--- src/rtl/mac_pkg.sv ---
// Shared types and sizing helpers for the MAC result drain.
package mac_pkg;

  typedef enum logic [1:0] {
    IDLE   = 2'd0,
    READ   = 2'd1,
    STREAM = 2'd2
  } state_t;

  function automatic int elem_cnt(input int m, input int n);
    return m * n;
  endfunction

  function automatic int idx_w(input int cnt);
    return (cnt > 1) ? $clog2(cnt) : 1;
  endfunction

endpackage

--- src/rtl/mac_result_drain_if.sv ---
// Result-in handshake and element-out stream of the drain.
interface mac_result_drain_if
  import mac_pkg::*;
#(
  parameter int M  = 4,
  parameter int N  = 4,
  parameter int DW = 16,
  parameter int OW = 8
);

  localparam int CNT = elem_cnt(M, N);
  localparam int IW  = idx_w(CNT);

  logic              blk_val_in;
  logic              blk_rdy_out;
  logic              c_re_out;
  logic [CNT*DW-1:0] c_data_in;
  logic [OW-1:0]     out_data;
  logic              out_val;
  logic              out_rdy;
  logic              out_last;
  logic [IW-1:0]     out_idx;
  logic              out_sat;
  logic              busy;

  modport master (
    output blk_val_in,
    output c_data_in,
    output out_rdy,
    input  blk_rdy_out,
    input  c_re_out,
    input  out_data,
    input  out_val,
    input  out_last,
    input  out_idx,
    input  out_sat,
    input  busy
  );

  modport slave (
    input  blk_val_in,
    input  c_data_in,
    input  out_rdy,
    output blk_rdy_out,
    output c_re_out,
    output out_data,
    output out_val,
    output out_last,
    output out_idx,
    output out_sat,
    output busy
  );

endinterface

--- src/rtl/mac_sat_trunc.sv ---
// Maps one result element to the output width, saturating or truncating.
module mac_sat_trunc #(
  parameter int IN_W     = 16,
  parameter int OUT_W    = 8,
  parameter int SATURATE = 1
) (
  input  logic [IN_W-1:0]  din,
  output logic [OUT_W-1:0] dout,
  output logic             sat
);

  generate
    if (SATURATE != 0 && OUT_W < IN_W) begin : g_sat
      logic [IN_W-OUT_W:0] top;
      logic                ovf;
      logic [OUT_W-1:0]    pos_max;
      logic [OUT_W-1:0]    neg_min;

      // Fits iff every bit from the output sign bit upward agrees.
      assign top     = din[IN_W-1:OUT_W-1];
      assign ovf     = !((&top) || !(|top));
      assign pos_max = {1'b0, {(OUT_W-1){1'b1}}};
      assign neg_min = {1'b1, {(OUT_W-1){1'b0}}};

      always_comb begin
        dout = din[OUT_W-1:0];
        sat  = 1'b0;
        if (ovf) begin
          dout = din[IN_W-1] ? neg_min : pos_max;
          sat  = 1'b1;
        end
      end
    end else begin : g_trunc
      logic unused_din;

      assign unused_din = ^din;
      assign dout       = din[OUT_W-1:0];
      assign sat        = 1'b0;
    end
  endgenerate

endmodule

--- src/rtl/mac_result_drain.sv ---
// Captures a finished C matrix and streams it out one element per transfer.
module mac_result_drain
  import mac_pkg::*;
#(
  parameter int param_M          = 4,
  parameter int param_N          = 4,
  parameter int DATA_WIDTH_FINAL = 16,
  parameter int OUT_WIDTH        = 8,
  parameter int SATURATE         = 1,
  parameter int READ_LAT         = 1
) (
  input logic               clk,
  input logic               rstn,
  mac_result_drain_if.slave bus
);

  localparam int CNT = elem_cnt(param_M, param_N);
  localparam int IW  = idx_w(CNT);
  localparam int DW  = DATA_WIDTH_FINAL;
  localparam int LW  = 2;

  localparam logic [IW-1:0] LAST_IDX = IW'(CNT - 1);
  localparam logic [LW-1:0] LAT_INIT = LW'(READ_LAT - 1);

  state_t        state_q, state_d;
  logic [LW-1:0] lat_q, lat_d;
  logic [IW-1:0] idx_q, idx_d;
  logic [DW-1:0] buf_q [CNT];
  logic [DW-1:0] buf_d [CNT];

  logic             is_idle;
  logic             is_read;
  logic             is_strm;
  logic             hs;
  logic             last;
  logic             cap;
  logic [DW-1:0]    elem;
  logic [OUT_WIDTH-1:0] st_data;
  logic             st_sat;

  assign is_idle = (state_q == IDLE);
  assign is_read = (state_q == READ);
  assign is_strm = (state_q == STREAM);
  assign hs      = is_idle && bus.blk_val_in;
  assign last    = is_strm && (idx_q == LAST_IDX);

  always_comb begin
    state_d = state_q;
    lat_d   = lat_q;
    idx_d   = idx_q;
    cap     = 1'b0;
    unique case (1'b1)
      is_idle: begin
        if (hs) begin
          state_d = READ;
          lat_d   = LAT_INIT;
        end
      end
      is_read: begin
        if (lat_q == '0) begin
          cap     = 1'b1;
          idx_d   = '0;
          state_d = STREAM;
        end else begin
          lat_d = lat_q - 1'b1;
        end
      end
      is_strm: begin
        if (bus.out_rdy) begin
          if (last) begin
            state_d = IDLE;
            idx_d   = '0;
          end else begin
            idx_d = idx_q + 1'b1;
          end
        end
      end
      default: state_d = IDLE;
    endcase
  end

  always_comb begin
    for (int i = 0; i < CNT; i++) begin
      buf_d[i] = cap ? bus.c_data_in[i*DW +: DW] : buf_q[i];
    end
  end

  always_ff @(posedge clk or negedge rstn) begin
    if (!rstn) begin
      state_q <= IDLE;
      lat_q   <= '0;
      idx_q   <= '0;
      for (int i = 0; i < CNT; i++) begin
        buf_q[i] <= '0;
      end
    end else begin
      state_q <= state_d;
      lat_q   <= lat_d;
      idx_q   <= idx_d;
      buf_q   <= buf_d;
    end
  end

  assign elem = buf_q[idx_q];

  mac_sat_trunc #(
    .IN_W     (DW),
    .OUT_W    (OUT_WIDTH),
    .SATURATE (SATURATE)
  ) u_sat (
    .din  (elem),
    .dout (st_data),
    .sat  (st_sat)
  );

  // Outputs are quiet outside STREAM so stale buffer data never leaks.
  assign bus.blk_rdy_out = is_idle;
  assign bus.c_re_out    = hs;
  assign bus.out_val     = is_strm;
  assign bus.out_last    = last;
  assign bus.out_idx     = idx_q;
  assign bus.out_data    = is_strm ? st_data : '0;
  assign bus.out_sat     = is_strm && st_sat;
  assign bus.busy        = !is_idle;

endmodule
--- src/flat_wrapper.sv ---
// flat-port wrapper written by rule: the top's interface ports become plain ports
module mac_result_drain_flat import mac_pkg::*;
#(
  parameter int param_M          = 4,
  parameter int param_N          = 4,
  parameter int DATA_WIDTH_FINAL = 16,
  parameter int OUT_WIDTH        = 8,
  parameter int SATURATE         = 1,
  parameter int READ_LAT         = 1
)
  (clk, rstn, bus_blk_val_in, bus_c_data_in, bus_out_rdy, bus_blk_rdy_out, bus_c_re_out, bus_out_data, bus_out_val, bus_out_last, bus_out_idx, bus_out_sat, bus_busy);
  mac_result_drain_if bus_i ();
  input logic clk;
  input logic rstn;
  input wire logic [$bits(bus_i.blk_val_in)-1:0] bus_blk_val_in;
  input wire logic [$bits(bus_i.c_data_in)-1:0] bus_c_data_in;
  input wire logic [$bits(bus_i.out_rdy)-1:0] bus_out_rdy;
  output wire logic [$bits(bus_i.blk_rdy_out)-1:0] bus_blk_rdy_out;
  output wire logic [$bits(bus_i.c_re_out)-1:0] bus_c_re_out;
  output wire logic [$bits(bus_i.out_data)-1:0] bus_out_data;
  output wire logic [$bits(bus_i.out_val)-1:0] bus_out_val;
  output wire logic [$bits(bus_i.out_last)-1:0] bus_out_last;
  output wire logic [$bits(bus_i.out_idx)-1:0] bus_out_idx;
  output wire logic [$bits(bus_i.out_sat)-1:0] bus_out_sat;
  output wire logic [$bits(bus_i.busy)-1:0] bus_busy;
  assign bus_i.blk_val_in = bus_blk_val_in;
  assign bus_i.c_data_in = bus_c_data_in;
  assign bus_i.out_rdy = bus_out_rdy;
  assign bus_blk_rdy_out = bus_i.blk_rdy_out;
  assign bus_c_re_out = bus_i.c_re_out;
  assign bus_out_data = bus_i.out_data;
  assign bus_out_val = bus_i.out_val;
  assign bus_out_last = bus_i.out_last;
  assign bus_out_idx = bus_i.out_idx;
  assign bus_out_sat = bus_i.out_sat;
  assign bus_busy = bus_i.busy;
  mac_result_drain #(.param_M(param_M), .param_N(param_N), .DATA_WIDTH_FINAL(DATA_WIDTH_FINAL), .OUT_WIDTH(OUT_WIDTH), .SATURATE(SATURATE), .READ_LAT(READ_LAT)) u_core (.clk(clk), .rstn(rstn), .bus(bus_i));
endmodule
--- config.mk ---
export PLATFORM = asap7
export DESIGN_NAME = mac_result_drain_flat
export DESIGN_NICKNAME = d
export VERILOG_FILES = /design/src/rtl/mac_pkg.sv /design/src/rtl/mac_result_drain_if.sv /design/src/rtl/mac_sat_trunc.sv /design/src/rtl/mac_result_drain.sv /design/src/flat_wrapper.sv
export SDC_FILE = /design/constraint.sdc
export NUM_CORES = 1
export LEC_CHECK = 0
export ABC_AREA = 1
export BUFFER_PORTS_ARGS = -buffer_cell BUFx2_ASAP7_75t_R
export CAP_MARGIN = 30
export CORE_ASPECT_RATIO = 1.1
export CORE_MARGIN = 1.5
export CORE_UTILIZATION = 45
export CORNER = TC
export DETAILED_ROUTE_END_ITERATION = 10
export GPL_TIMING_DRIVEN = 0
export PLACE_DENSITY = 0.75
export SYNTH_ARGS = -nofsm -noshare
export SYNTH_HDL_FRONTEND = slang
export SYNTH_HIERARCHICAL = 1
export SYNTH_MINIMUM_KEEP_SIZE = 0
export SYNTH_SLANG_ARGS = --single-unit
--- constraint.sdc ---
# times in ps, capacitances in fF
create_clock -name clk -period 480 [get_ports clk]
set_clock_uncertainty 15 [all_clocks]
set_input_delay 96 -clock clk [delete_from_list [all_inputs] [get_ports clk]]
set_output_delay 96 -clock clk [all_outputs]
set_load 1 [all_outputs]
==> flow_summary.json, run 1 <==
{
  "clock-sinks": 264,
  "fin_ws_ps": -123,
  "clkSlewWorstSetupHoldPaths_ps": 18,
  "clockBufferDepth": 3,
  "grt_pass1_wl_mm": 8.97,
  "dieArea_um2": 622,
  "drtAntennaViolNets": 0,
  "p_int_w": 0.00227,
  "clk_latency_ps": 84,
  "start_util_pct": 45.7,
  "cts-root-buf": "BUFx8",
  "via_per_inst": 7.30,
  "final_area_um2": 265,
  "r2r_start": "u_core/state_q[0]",
  "worstRegToRegCells": 6,
  "grt_pass1_vias": 14700,
  "hp-start": "bus_c_data_in[150]",
  "maxCapViolations": 0,
  "start_kind": "register",
  "hold_viol": 0,
  "p_clk_share_pct": 13.2,
  "grt_max_degree": 95,
  "ys_warn_count": 34,
  "worst_hold_slack_ps": 12.9,
  "power.leakage_nw": 181,
  "drcViolationCount": 0,
  "drtIter0Drc": 376,
  "pwr-share-seq_pct": 33.9,
  "hold_end": "u_core/buf_q[102]",
  "rsz0062_at_grt": "true",
  "netlist_instances": 1478,
  "final_cells": 2221,
  "worstSetupEndpointType": "primary output",
  "die_w_um": 23.9,
  "max-vdd-ir-drop_uv": 5740,
  "r2r-end": "u_core/buf_q[129]",
  "min_path_type": "in -> reg",
  "p_sw_w": 0.00170,
  "drive_above_1_share_pct": 22.0,
  "setup_viol": 9,
  "diodes": 0,
  "core.rowCount": 84,
  "ys_seq_area_share_pct": 46.2,
  "hpwl_mm": 4.97,
  "io_buffers": 277,
  "min_period_ps": 603,
  "syn_area_um2": 217,
  "htreeDepth": 1,
  "core-area_um2": 474,
  "path_max_fanout": 10,
  "cp.arrival_ps": 492,
  "max_freq_mhz": 1660,
  "ioPinCount": 278,
  "ys_ff_latch": 264,
  "status": "complete, but fails checks",
  "worstMarginPinSlew_ps": 211,
  "syn2layout_area_growth_pct": 22.3,
  "synth_cell_types": 28,
  "p_sw_share_pct": 42.8,
  "grt-ovfl-total": 0,
  "placed_area_um2": 255,
  "dr.pass1.iters": 4,
  "maxSlewViolCount": 0,
  "violations": "setup timing",
  "worst_ep_required_time_ps": 369,
  "cts_made_buffers": 17,
  "placed_cells": 2189,
  "wl_per_cell_um": 2.80,
  "cts_tree": "done",
  "syn_area_per_cell_um2": 0.147,
  "place_congestion": 0.629,
  "r2r_slack_ps": 197,
  "criticalPathCategory": "reg -> out",
  "fin_util_pct": 55.9,
  "relSlewSlack_pct": 34.0,
  "min_period_over_period_pct": 126,
  "vias": 16200,
  "ctsHoldBuffers": 0,
  "p_comb_share_pct": 52.9,
  "grt_usage_pct": 11.8,
  "drt-total-wl_mm": 6.22,
  "die_y_um": 26.0,
  "whs_path_depth": 2,
  "power_density_mw_per_mm2": 15000,
  "fin_nets": 2304
}
==> timing repair <==
item | 4_1_cts | 5_1_grt
gates resized for setup | 49 | 11
endpoints found under the hold margin | 0 | 0
setup endpoints to repair | 9 | 9
pin swaps | 19 | 4
gates cloned | 1 | 0
setup buffers | 1 | 2
==> cell usage in the layout (no fill, tap or decap), types with 12 or more instances in the layout <==
cell type,netlist,layout
TIEHIx1,1,264
NOR2x1,525,522
DFFASRHQNx1,264,264
BUFx6f,30,35
OAI21x1,172,172
BUFx2,18,287
AOI21x1,67,67
BUFx16f,0,14
BUFx3,25,26
BUFx4f,27,24
AO21x1,259,259
NAND2x1,33,29
BUFx12f,5,17
AND3x1,12,12
==> power by group through the flow <==
stage | registers (W) | logic [W] | clock network (W)
global route | 0.00136 | 0.00217 | 0.000541
global placement | 0.00136 | 0.00198 | 0
detailed placement | 0.00135 | 0.00200 | 0
CTS | 0.00134 | 0.00206 | 0.000521
floorplan | 0.00131 | 0.00168 | 0
finish | 0.00134 | 0.00210 | 0.000521
==> critical path, stage by stage (launching register included) <==
cell and delay [ps]:
DFFASRHQNx1 61, BUFx6f 28, INVx6 12, BUFx3 37, NOR2x1 20, OAI21x1 17, AOI21x1 18, OAI21x1 25
NAND2x2 19, NAND2x1 17, NOR2x1 17, NAND2x1 21, NOR2x2 28, OAI21x1 20, NAND2x1 11, AND3x1 25
BUFx2 23
==> metal layers <==
layer | share of wire, % | up-vias | routed length, um | track usage (%)
M4 | 12 | 218 | 772 | 3.34
M5 | 5.3 | 2 | 330 | 3.44
M1 | - | 5703 | - | -
M7 | 0.080 | - | 5 | 0
M3 | 48 | 1369 | 3010 | 24.0
M6 | 0 | 2 | 0 | 0
M2 | 34 | 8920 | 2100 | 26.8
==> how the worst max path moves through the flow <==
stage	start	to	slack, ps
3_5_place_dp	u_core/bus.out_idx[1]	bus_out_data[4]	-51
6_report	u_core/bus.out_idx[0]	bus_out_data[5]	-123
5_1_grt	u_core/bus.out_idx[0]	bus_out_data[4]	-133
4_1_cts	u_core/bus.out_idx[0]	bus_out_data[4]	-116
3_3_place_gp	rstn	u_core/buf_q[252]	-129
2_1_floorplan	u_core/bus.out_idx[1]	bus_out_data[0]	19
==> cell families (layout without fill, tap and decap cells) <==
group | count (synthesis) | after routing | synth area share [%]
AND/OR/NAND/NOR | 585 | 585 | 23.8
AO/OA/AOI/OAI | 502 | 502 | 23.6
flip-flops | 264 | 264 | 46.2
buffers and inverters | 126 | 438 | 6.43
other | 1 | 264 | 0.0202
==> synthesized netlist by cell type <==
| master | count | area share (%) |
|---|---|---|
| NOR2x1 | 525 | 21 |
| DFFASRHQNx1 | 264 | 46 |
| AO21x1 | 259 | 10 |
| OAI21x1 | 172 | 9.3 |
| AOI21x1 | 67 | 3.6 |
| NAND2x1 | 33 | 1.3 |
| BUFx6f | 30 | 2.0 |
| BUFx4f | 27 | 1.5 |
| BUFx3 | 25 | 1.0 |
| BUFx2 | 18 | 0.61 |
| AND3x1 | 12 | 0.48 |
| AND2x2 | 7 | 0.28 |
| INVx1 | 7 | 0.14 |
| BUFx12f | 5 | 0.61 |
| BUFx5 | 5 | 0.27 |
| BUFx4 | 4 | 0.19 |
| INVx2 | 4 | 0.11 |
| NOR2x2 | 3 | 0.20 |
| AOI211x1 | 2 | 0.16 |
| AND2x4 | 1 | 0.067 |
| AOI22x1 | 1 | 0.067 |
| INVx3 | 1 | 0.034 |
| NAND3x1 | 1 | 0.074 |
| OA21x2 | 1 | 0.047 |
| OR2x2 | 1 | 0.040 |
| OR3x1 | 1 | 0.040 |
| OR4x1 | 1 | 0.047 |
| TIEHIx1 | 1 | 0.020 |
==> sequential cells by signal (all words and copies together) (netlist names) <==
register / count
u_core/buf_q: 256
u_core/bus.out_idx: 4
u_core/lat_q: 2
u_core/state_q: 2
==> through the flow <==
step | setup WS, ps | TNS (ps) | total power, W
after floorplan | 18.7 | 0 | 0.00299
after global placement | -129 | -29029 | 0.00333
after detailed placement | -51.0 | -384 | 0.00335
after CTS | -116 | -936 | 0.00393
after global routing | -133 | -1080 | 0.00407
final | -123 | -997 | 0.00396
==> final cells by class <==
cell class / count / area [um^2]
plain buffers: 114 / 15.6
clock buffers: 26 / 6.50
clock inverters: 2 / 0.671
fillers: 2472 / 209
inverters: 12 / 0.656
multi-input cells: 1087 / 103
flip-flops and latches: 264 / 100
well taps: 168 / 4.90
tie cells: 264 / 11.5
repair buffers: 284 / 22.0
No activity file was read; power rests on OpenSTA's default activity.
==> run 2, diff against run 1 <==
--- a/config.mk
+++ b/config.mk
@@ -14,7 +14,7 @@
 export CORNER = TC
 export DETAILED_ROUTE_END_ITERATION = 10
 export GPL_TIMING_DRIVEN = 0
-export PLACE_DENSITY = 0.75
+export PLACE_DENSITY = 0.67
 export SYNTH_ARGS = -nofsm -noshare
 export SYNTH_HDL_FRONTEND = slang
 export SYNTH_HIERARCHICAL = 1
==> run 2 against run 1 <==
Compared with the run above: the run still ends with setup timing unresolved; final cell count about the same; die area unchanged; first-iteration DRC count down 13%; highest routed layer unchanged; clock-buffer cell count down 1; combinational power about the same; sequential power about the same.
==> flow_summary.json, run 2 (synthesized netlist as in run 1, its figures left out) <==
{
  "dieArea_um2": 622,
  "power.leakage_nw": 181,
  "grt_max_degree": 92,
  "worstSetupEndpointType": "primary output",
  "min_period_over_period_pct": 126,
  "p_total_w": 0.00395,
  "worst_ep_required_time_ps": 369,
  "syn2layout_area_growth_pct": 22.3,
  "min_period_ps": 605,
  "die_w_um": 23.9,
  "clkSlewWorstSetupHoldPaths_ps": 20,
  "max_freq_mhz": 1650,
  "place_congestion": 0.637,
  "worstRegToRegCells": 6,
  "fin_nets": 2305,
  "cp_num_buf_inv": 4,
  "path_max_fanout": 10,
  "grt_pass1_vias": 14600,
  "crit_family": "simple AND/OR/NAND/NOR gates",
  "htreeDepth": 1,
  "fin_ws_ps": -125,
  "drt-total-wl_mm": 6.33,
  "core.rowCount": 84,
  "power_density_mw_per_mm2": 14900,
  "crit_chain": "BUFx6f -> BUFx12f -> BUFx12f -> NOR2x1 -> OAI21x1 -> AOI21x1 -> OAI21x1 -> NAND2x1 -> NOR2x1 -> AND2x2 -> AOI21x1 -> OAI21x1 -> NAND2x1 -> AND3x1 -> BUFx3",
  "worstMarginPinSlew_ps": 202,
  "violations": "setup timing",
  "io_buffers": 277,
  "crit_top_cell": "OAI21x1",
  "drive_above_1_share_pct": 22.4,
  "die_y_um": 26.0,
  "start_util_pct": 45.7,
  "final_area_um2": 265,
  "status": "complete, but fails checks",
  "maxCapViolations": 0,
  "clk_latency_ps": 86,
  "via_per_inst": 7.26,
  "placed_area_um2": 255,
  "cts_made_buffers": 16,
  "ioPinCount": 278,
  "dp_slack_ps": -52.7,
  "relSlewSlack_pct": 36.9,
  "setup_viol": 9,
  "vias": 16100,
  "cts_tree": "done",
  "diodes": 0,
  "min_path_type": "in -> async",
  "grt-ovfl-total": 0,
  "hpwl_mm": 4.98,
  "cp_slowest_stage_delay_ps": 61,
  "drcViolationCount": 0,
  "top_register": "u_core/buf_q",
  "start_kind": "register",
  "clockBufferDepth": 3,
  "crit_slowest_cell": "DFFASRHQNx1",
  "worst-path-stages": 15,
  "cts-root-buf": "BUFx8",
  "layout_commonest_cell": "NOR2x1",
  "dr.pass1.iters": 4,
  "grt_usage_pct": 12.0,
  "wl_per_cell_um": 2.85,
  "max-vdd-ir-drop_uv": 5380,
  "criticalPathCategory": "reg -> out",
  "maxSlewViolCount": 0,
  "core-area_um2": 474,
  "drtIter0Drc": 327,
  "rsz0062_at_grt": "true",
  "drtAntennaViolNets": 0,
  "hold_viol": 0,
  "final_cell_mix": "NOR2x1, BUFx2, DFFASRHQNx1, TIEHIx1, AO21x1",
  "grt_pass1_wl_mm": 9.04,
  "cp.arrival_ps": 494,
  "clock-sinks": 264,
  "largest_register_ffs": 256
}
run 2: metrics by stage:
step                setup TNS, ps  utilization, %  instances  hold slack (ps)
floorplan                       0               -       1741             42.0
global placement           -29298            53.4       2186             43.6
detailed placement           -401            53.7       2189             45.5
CTS                          -965            55.8       2222             8.69
global route                -1122            55.9       2223             6.45
finish                      -1002            55.9       2223             9.42
run 2: area by class of cell:
type,instances,area [um^2]
fillers,2565,209
clock inverters,3,0.233
plain buffers,114,15.8
inverters,12,0.671
well taps,168,4.90
tie cells,264,11.5
repair buffers,286,22.2
flip-flops and latches,264,100
clock buffers,25,6.09
multi-input cells,1087,103
run 2: final timing paths:
kind                                       startpoint           endpoint  slack [ps]
worst max-delay path            u_core/bus.out_idx[0]    bus_out_data[4]        -125
worst min-delay path                             rstn   u_core/buf_q[61]           9
worst max register to register      u_core/state_q[0]   u_core/buf_q[60]         198
worst min register to register        u_core/lat_q[1]    u_core/lat_q[1]          45
max in group asynchronous                        rstn  u_core/buf_q[218]         264
min in group clk                   bus_c_data_in[201]   u_core/buf_q[57]          12
run 2: worst register-to-register path, stage delays in order, from the launching register on:
cell and delay, ps:
DFFASRHQNx1 85, NOR2x2 23, AND2x4 27, BUFx12f 23, BUFx12f 29, BUFx6f 34, AO21x1 24
run 2: what timing repair did:
item                       CTS  global route
hold buffers                 1             0
gates cloned                 1             1
setup buffers                3             0
resized for setup           65             7
hold endpoints to repair    31             0
setup endpoints to repair    9             9
pin swaps                   22            15
run 2: layer usage:
layer  routed length, um  track usage (%)
M7                    24            0.395
M6                     1                0
M5                   330             3.59
M4                   736             3.63
M3                  3000             23.7
M2                  2230             27.4
run 2: power breakdown:
| part | internal [W] | switching, W | leakage [nW] |
|---|---|---|---|
| clock | 0.000265 | 0.000234 | 9.57 |
| combinational | 0.000934 | 0.00118 | 128 |
| sequential | 0.00106 | 0.000285 | 44.2 |
| total | 0.00226 | 0.00170 | 181 |
==> run 3, diff against run 2 <==
--- a/config.mk
+++ b/config.mk
@@ -7,14 +7,16 @@
 export LEC_CHECK = 0
 export ABC_AREA = 1
 export BUFFER_PORTS_ARGS = -buffer_cell BUFx2_ASAP7_75t_R
-export CAP_MARGIN = 30
+export CAP_MARGIN = 20
 export CORE_ASPECT_RATIO = 1.1
 export CORE_MARGIN = 1.5
 export CORE_UTILIZATION = 45
 export CORNER = TC
+export CTS_BUF_LIST = BUFx4_ASAP7_75t_R BUFx8_ASAP7_75t_R BUFx16f_ASAP7_75t_R
 export DETAILED_ROUTE_END_ITERATION = 10
 export GPL_TIMING_DRIVEN = 0
 export PLACE_DENSITY = 0.67
+export SETUP_SLACK_MARGIN = 10.0
 export SYNTH_ARGS = -nofsm -noshare
 export SYNTH_HDL_FRONTEND = slang
 export SYNTH_HIERARCHICAL = 1
==> run 3 against run 2 <==
Compared with the run above: final cell count unchanged; worst setup slack worse by 3.2 ps; final area down 0.12%; power down 0.35%; largest cell class unchanged; sequential power about the same; register-to-register slack about the same; the flow still finishes with violations (setup timing); critical path type unchanged.
==> flow_summary.json, run 3 (synthesized netlist as in run 1, its figures left out) <==
{
  "nFillCells": 2559,
  "dieArea_um2": 622,
  "drtIter0Drc": 339,
  "violations": "setup timing",
  "die_w_um": 23.9,
  "worstSetupEndpointType": "primary output",
  "largest_register_ffs": 256,
  "wl_per_cell_um": 2.85,
  "drcViolationCount": 0,
  "whs_path_depth": 2,
  "criticalPathCategory": "reg -> out",
  "path_max_fanout": 10,
  "fin_nets": 2305,
  "start_util_pct": 45.7,
  "layout_commonest_cell": "NOR2x1",
  "grt_pass1_wl_mm": 9.03,
  "drtAntennaViolNets": 0,
  "status": "complete, but fails checks",
  "clockBufferDepth": 3,
  "max_freq_mhz": 1640,
  "p_comb_share_pct": 53.7,
  "r2r_start": "u_core/state_q[0]",
  "syn2layout_area_growth_pct": 22.1,
  "cts_made_buffers": 16,
  "final_cell_mix": "NOR2x1, BUFx2, DFFASRHQNx1, TIEHIx1, AO21x1",
  "drive_above_1_share_pct": 22.4,
  "multi_input_area_um2": 103,
  "hpwl_mm": 4.98,
  "via_per_inst": 7.29,
  "p_sw_w": 0.00170,
  "cp-endpoint": "bus_out_data[4]",
  "placed_cells": 2189,
  "p_int_w": 0.00224,
  "start_kind": "register",
  "diodes": 0,
  "worstRegToRegCells": 6,
  "seqCellArea_um2": 100,
  "tns_ps": -1018,
  "min_path_type": "in -> reg",
  "rsz0062_at_grt": "true",
  "p_sw_share_pct": 43.2,
  "drt-total-wl_mm": 6.34,
  "grt-ovfl-total": 0,
  "r2r_slack_ps": 198,
  "p_clk_share_pct": 12.2,
  "min_period_over_period_pct": 127,
  "cts_tree": "done",
  "dp_slack_ps": -52.7,
  "worstMarginPinSlew_ps": 205,
  "hp-start": "bus_c_data_in[152]",
  "cts-root-buf": "BUFx8",
  "worst_ep_required_time_ps": 369,
  "r2r-end": "u_core/buf_q[52]",
  "maxCapViolations": 0,
  "power.leakage_nw": 181,
  "vias": 16200,
  "io_buffers": 277,
  "grt_usage_pct": 11.9,
  "clkSlewWorstSetupHoldPaths_ps": 19,
  "place_congestion": 0.637,
  "core-area_um2": 474,
  "maxSlewViolCount": 0,
  "setup_viol": 9,
  "min_period_ps": 608,
  "fin_ws_ps": -128,
  "pwr-share-seq_pct": 34.1,
  "grt_max_degree": 92,
  "core.rowCount": 84,
  "htreeDepth": 1,
  "clk_latency_ps": 87,
  "power_density_mw_per_mm2": 14900,
  "ioPinCount": 278,
  "cp.arrival_ps": 497,
  "clock-sinks": 264,
  "fin_util_pct": 55.8,
  "final_cells": 2223,
  "relSlewSlack_pct": 36.0,
  "dr.pass1.iters": 4,
  "grt_pass1_vias": 14600,
  "hold_viol": 0,
  "top_register": "u_core/buf_q",
  "die_y_um": 26.0,
  "startpoint": "u_core/bus.out_idx[0]",
  "max-vdd-ir-drop_uv": 5390
}
[run 3: cell count changes in the layout (fill, tap and decap cells not counted), sizes merged]
cell,previous run,this run
BUF,425,422
INV,15,18
[run 3: cell type report]
| class | count | area share (%) |
|---|---|---|
| Tap cell | 168 | 1.85 |
| Inverter | 12 | 0.253 |
| Timing Repair Buffer | 286 | 8.40 |
| Multi-Input combinational cell | 1087 | 39.1 |
| Tie cell | 264 | 4.36 |
| Sequential cell | 264 | 37.8 |
| Clock inverter | 6 | 0.154 |
| Clock buffer | 22 | 2.12 |
| Buffer | 114 | 5.99 |
[run 3: worst min path at each step]
| stage | to | slack [ps] |
|---|---|---|
| 5_1_grt | u_core/buf_q[203] | 8 |
| 2_1_floorplan | u_core/lat_q[1] | 42 |
| 6_report | u_core/buf_q[104] | 11 |
| 4_1_cts | u_core/buf_q[104] | 9 |
| 3_5_place_dp | u_core/lat_q[1] | 45 |
| 3_3_place_gp | u_core/lat_q[1] | 44 |
[run 3: stage by stage]
| stage | total power [W] | area [um^2] | hold WS (ps) |
|---|---|---|---|
| global placement | 0.00334 | 253 | 43.6 |
| CTS | 0.00392 | 264 | 8.69 |
| detailed placement | 0.00336 | 255 | 45.5 |
| floorplan | 0.00299 | 228 | 42.0 |
| global route | 0.00406 | 265 | 8.18 |
| finish | 0.00394 | 265 | 11.5 |
[run 3: repair_timing]
item | CTS | global route
hold buffers | 1 | 0
setup buffers | 3 | 0
hold endpoints to repair | 31 | 0
gates resized for setup | 65 | 7
setup endpoints to repair | 9 | 9
gates cloned | 1 | 1
pin swaps | 22 | 15
[run 3: routing by layer]
layer  GRT usage [%]  routed length, um  share of wire, %
M3              23.7               3000                47
M4              3.56                711                11
M2              27.6               2270                36
M7             0.395                 24              0.38
M6                 0                  0                 0
M5              3.59                329               5.2
[run 3: critical path: stages (launching register included)]
cell	delay, ps
DFFASRHQNx1	62
BUFx6f	28
BUFx12f	25
BUFx12f	25
NOR2x1	15
OAI21x1	17
AOI21x1	18
OAI21x1	16
NAND2x1	24
NOR2x1	21
AND2x2	26
AOI21x1	13
OAI21x1	32
NAND2x1	26
AND3x1	32
BUFx3	21
[run 3: power by group through the flow]
stage          sequential, W  combinational, W  clock [W]
5_1_grt              0.00136           0.00220   0.000502
3_5_place_dp         0.00135           0.00201          0
4_1_cts              0.00134           0.00210   0.000482
3_3_place_gp         0.00135           0.00199          0
6_report             0.00134           0.00212   0.000482
2_1_floorplan        0.00131           0.00168          0
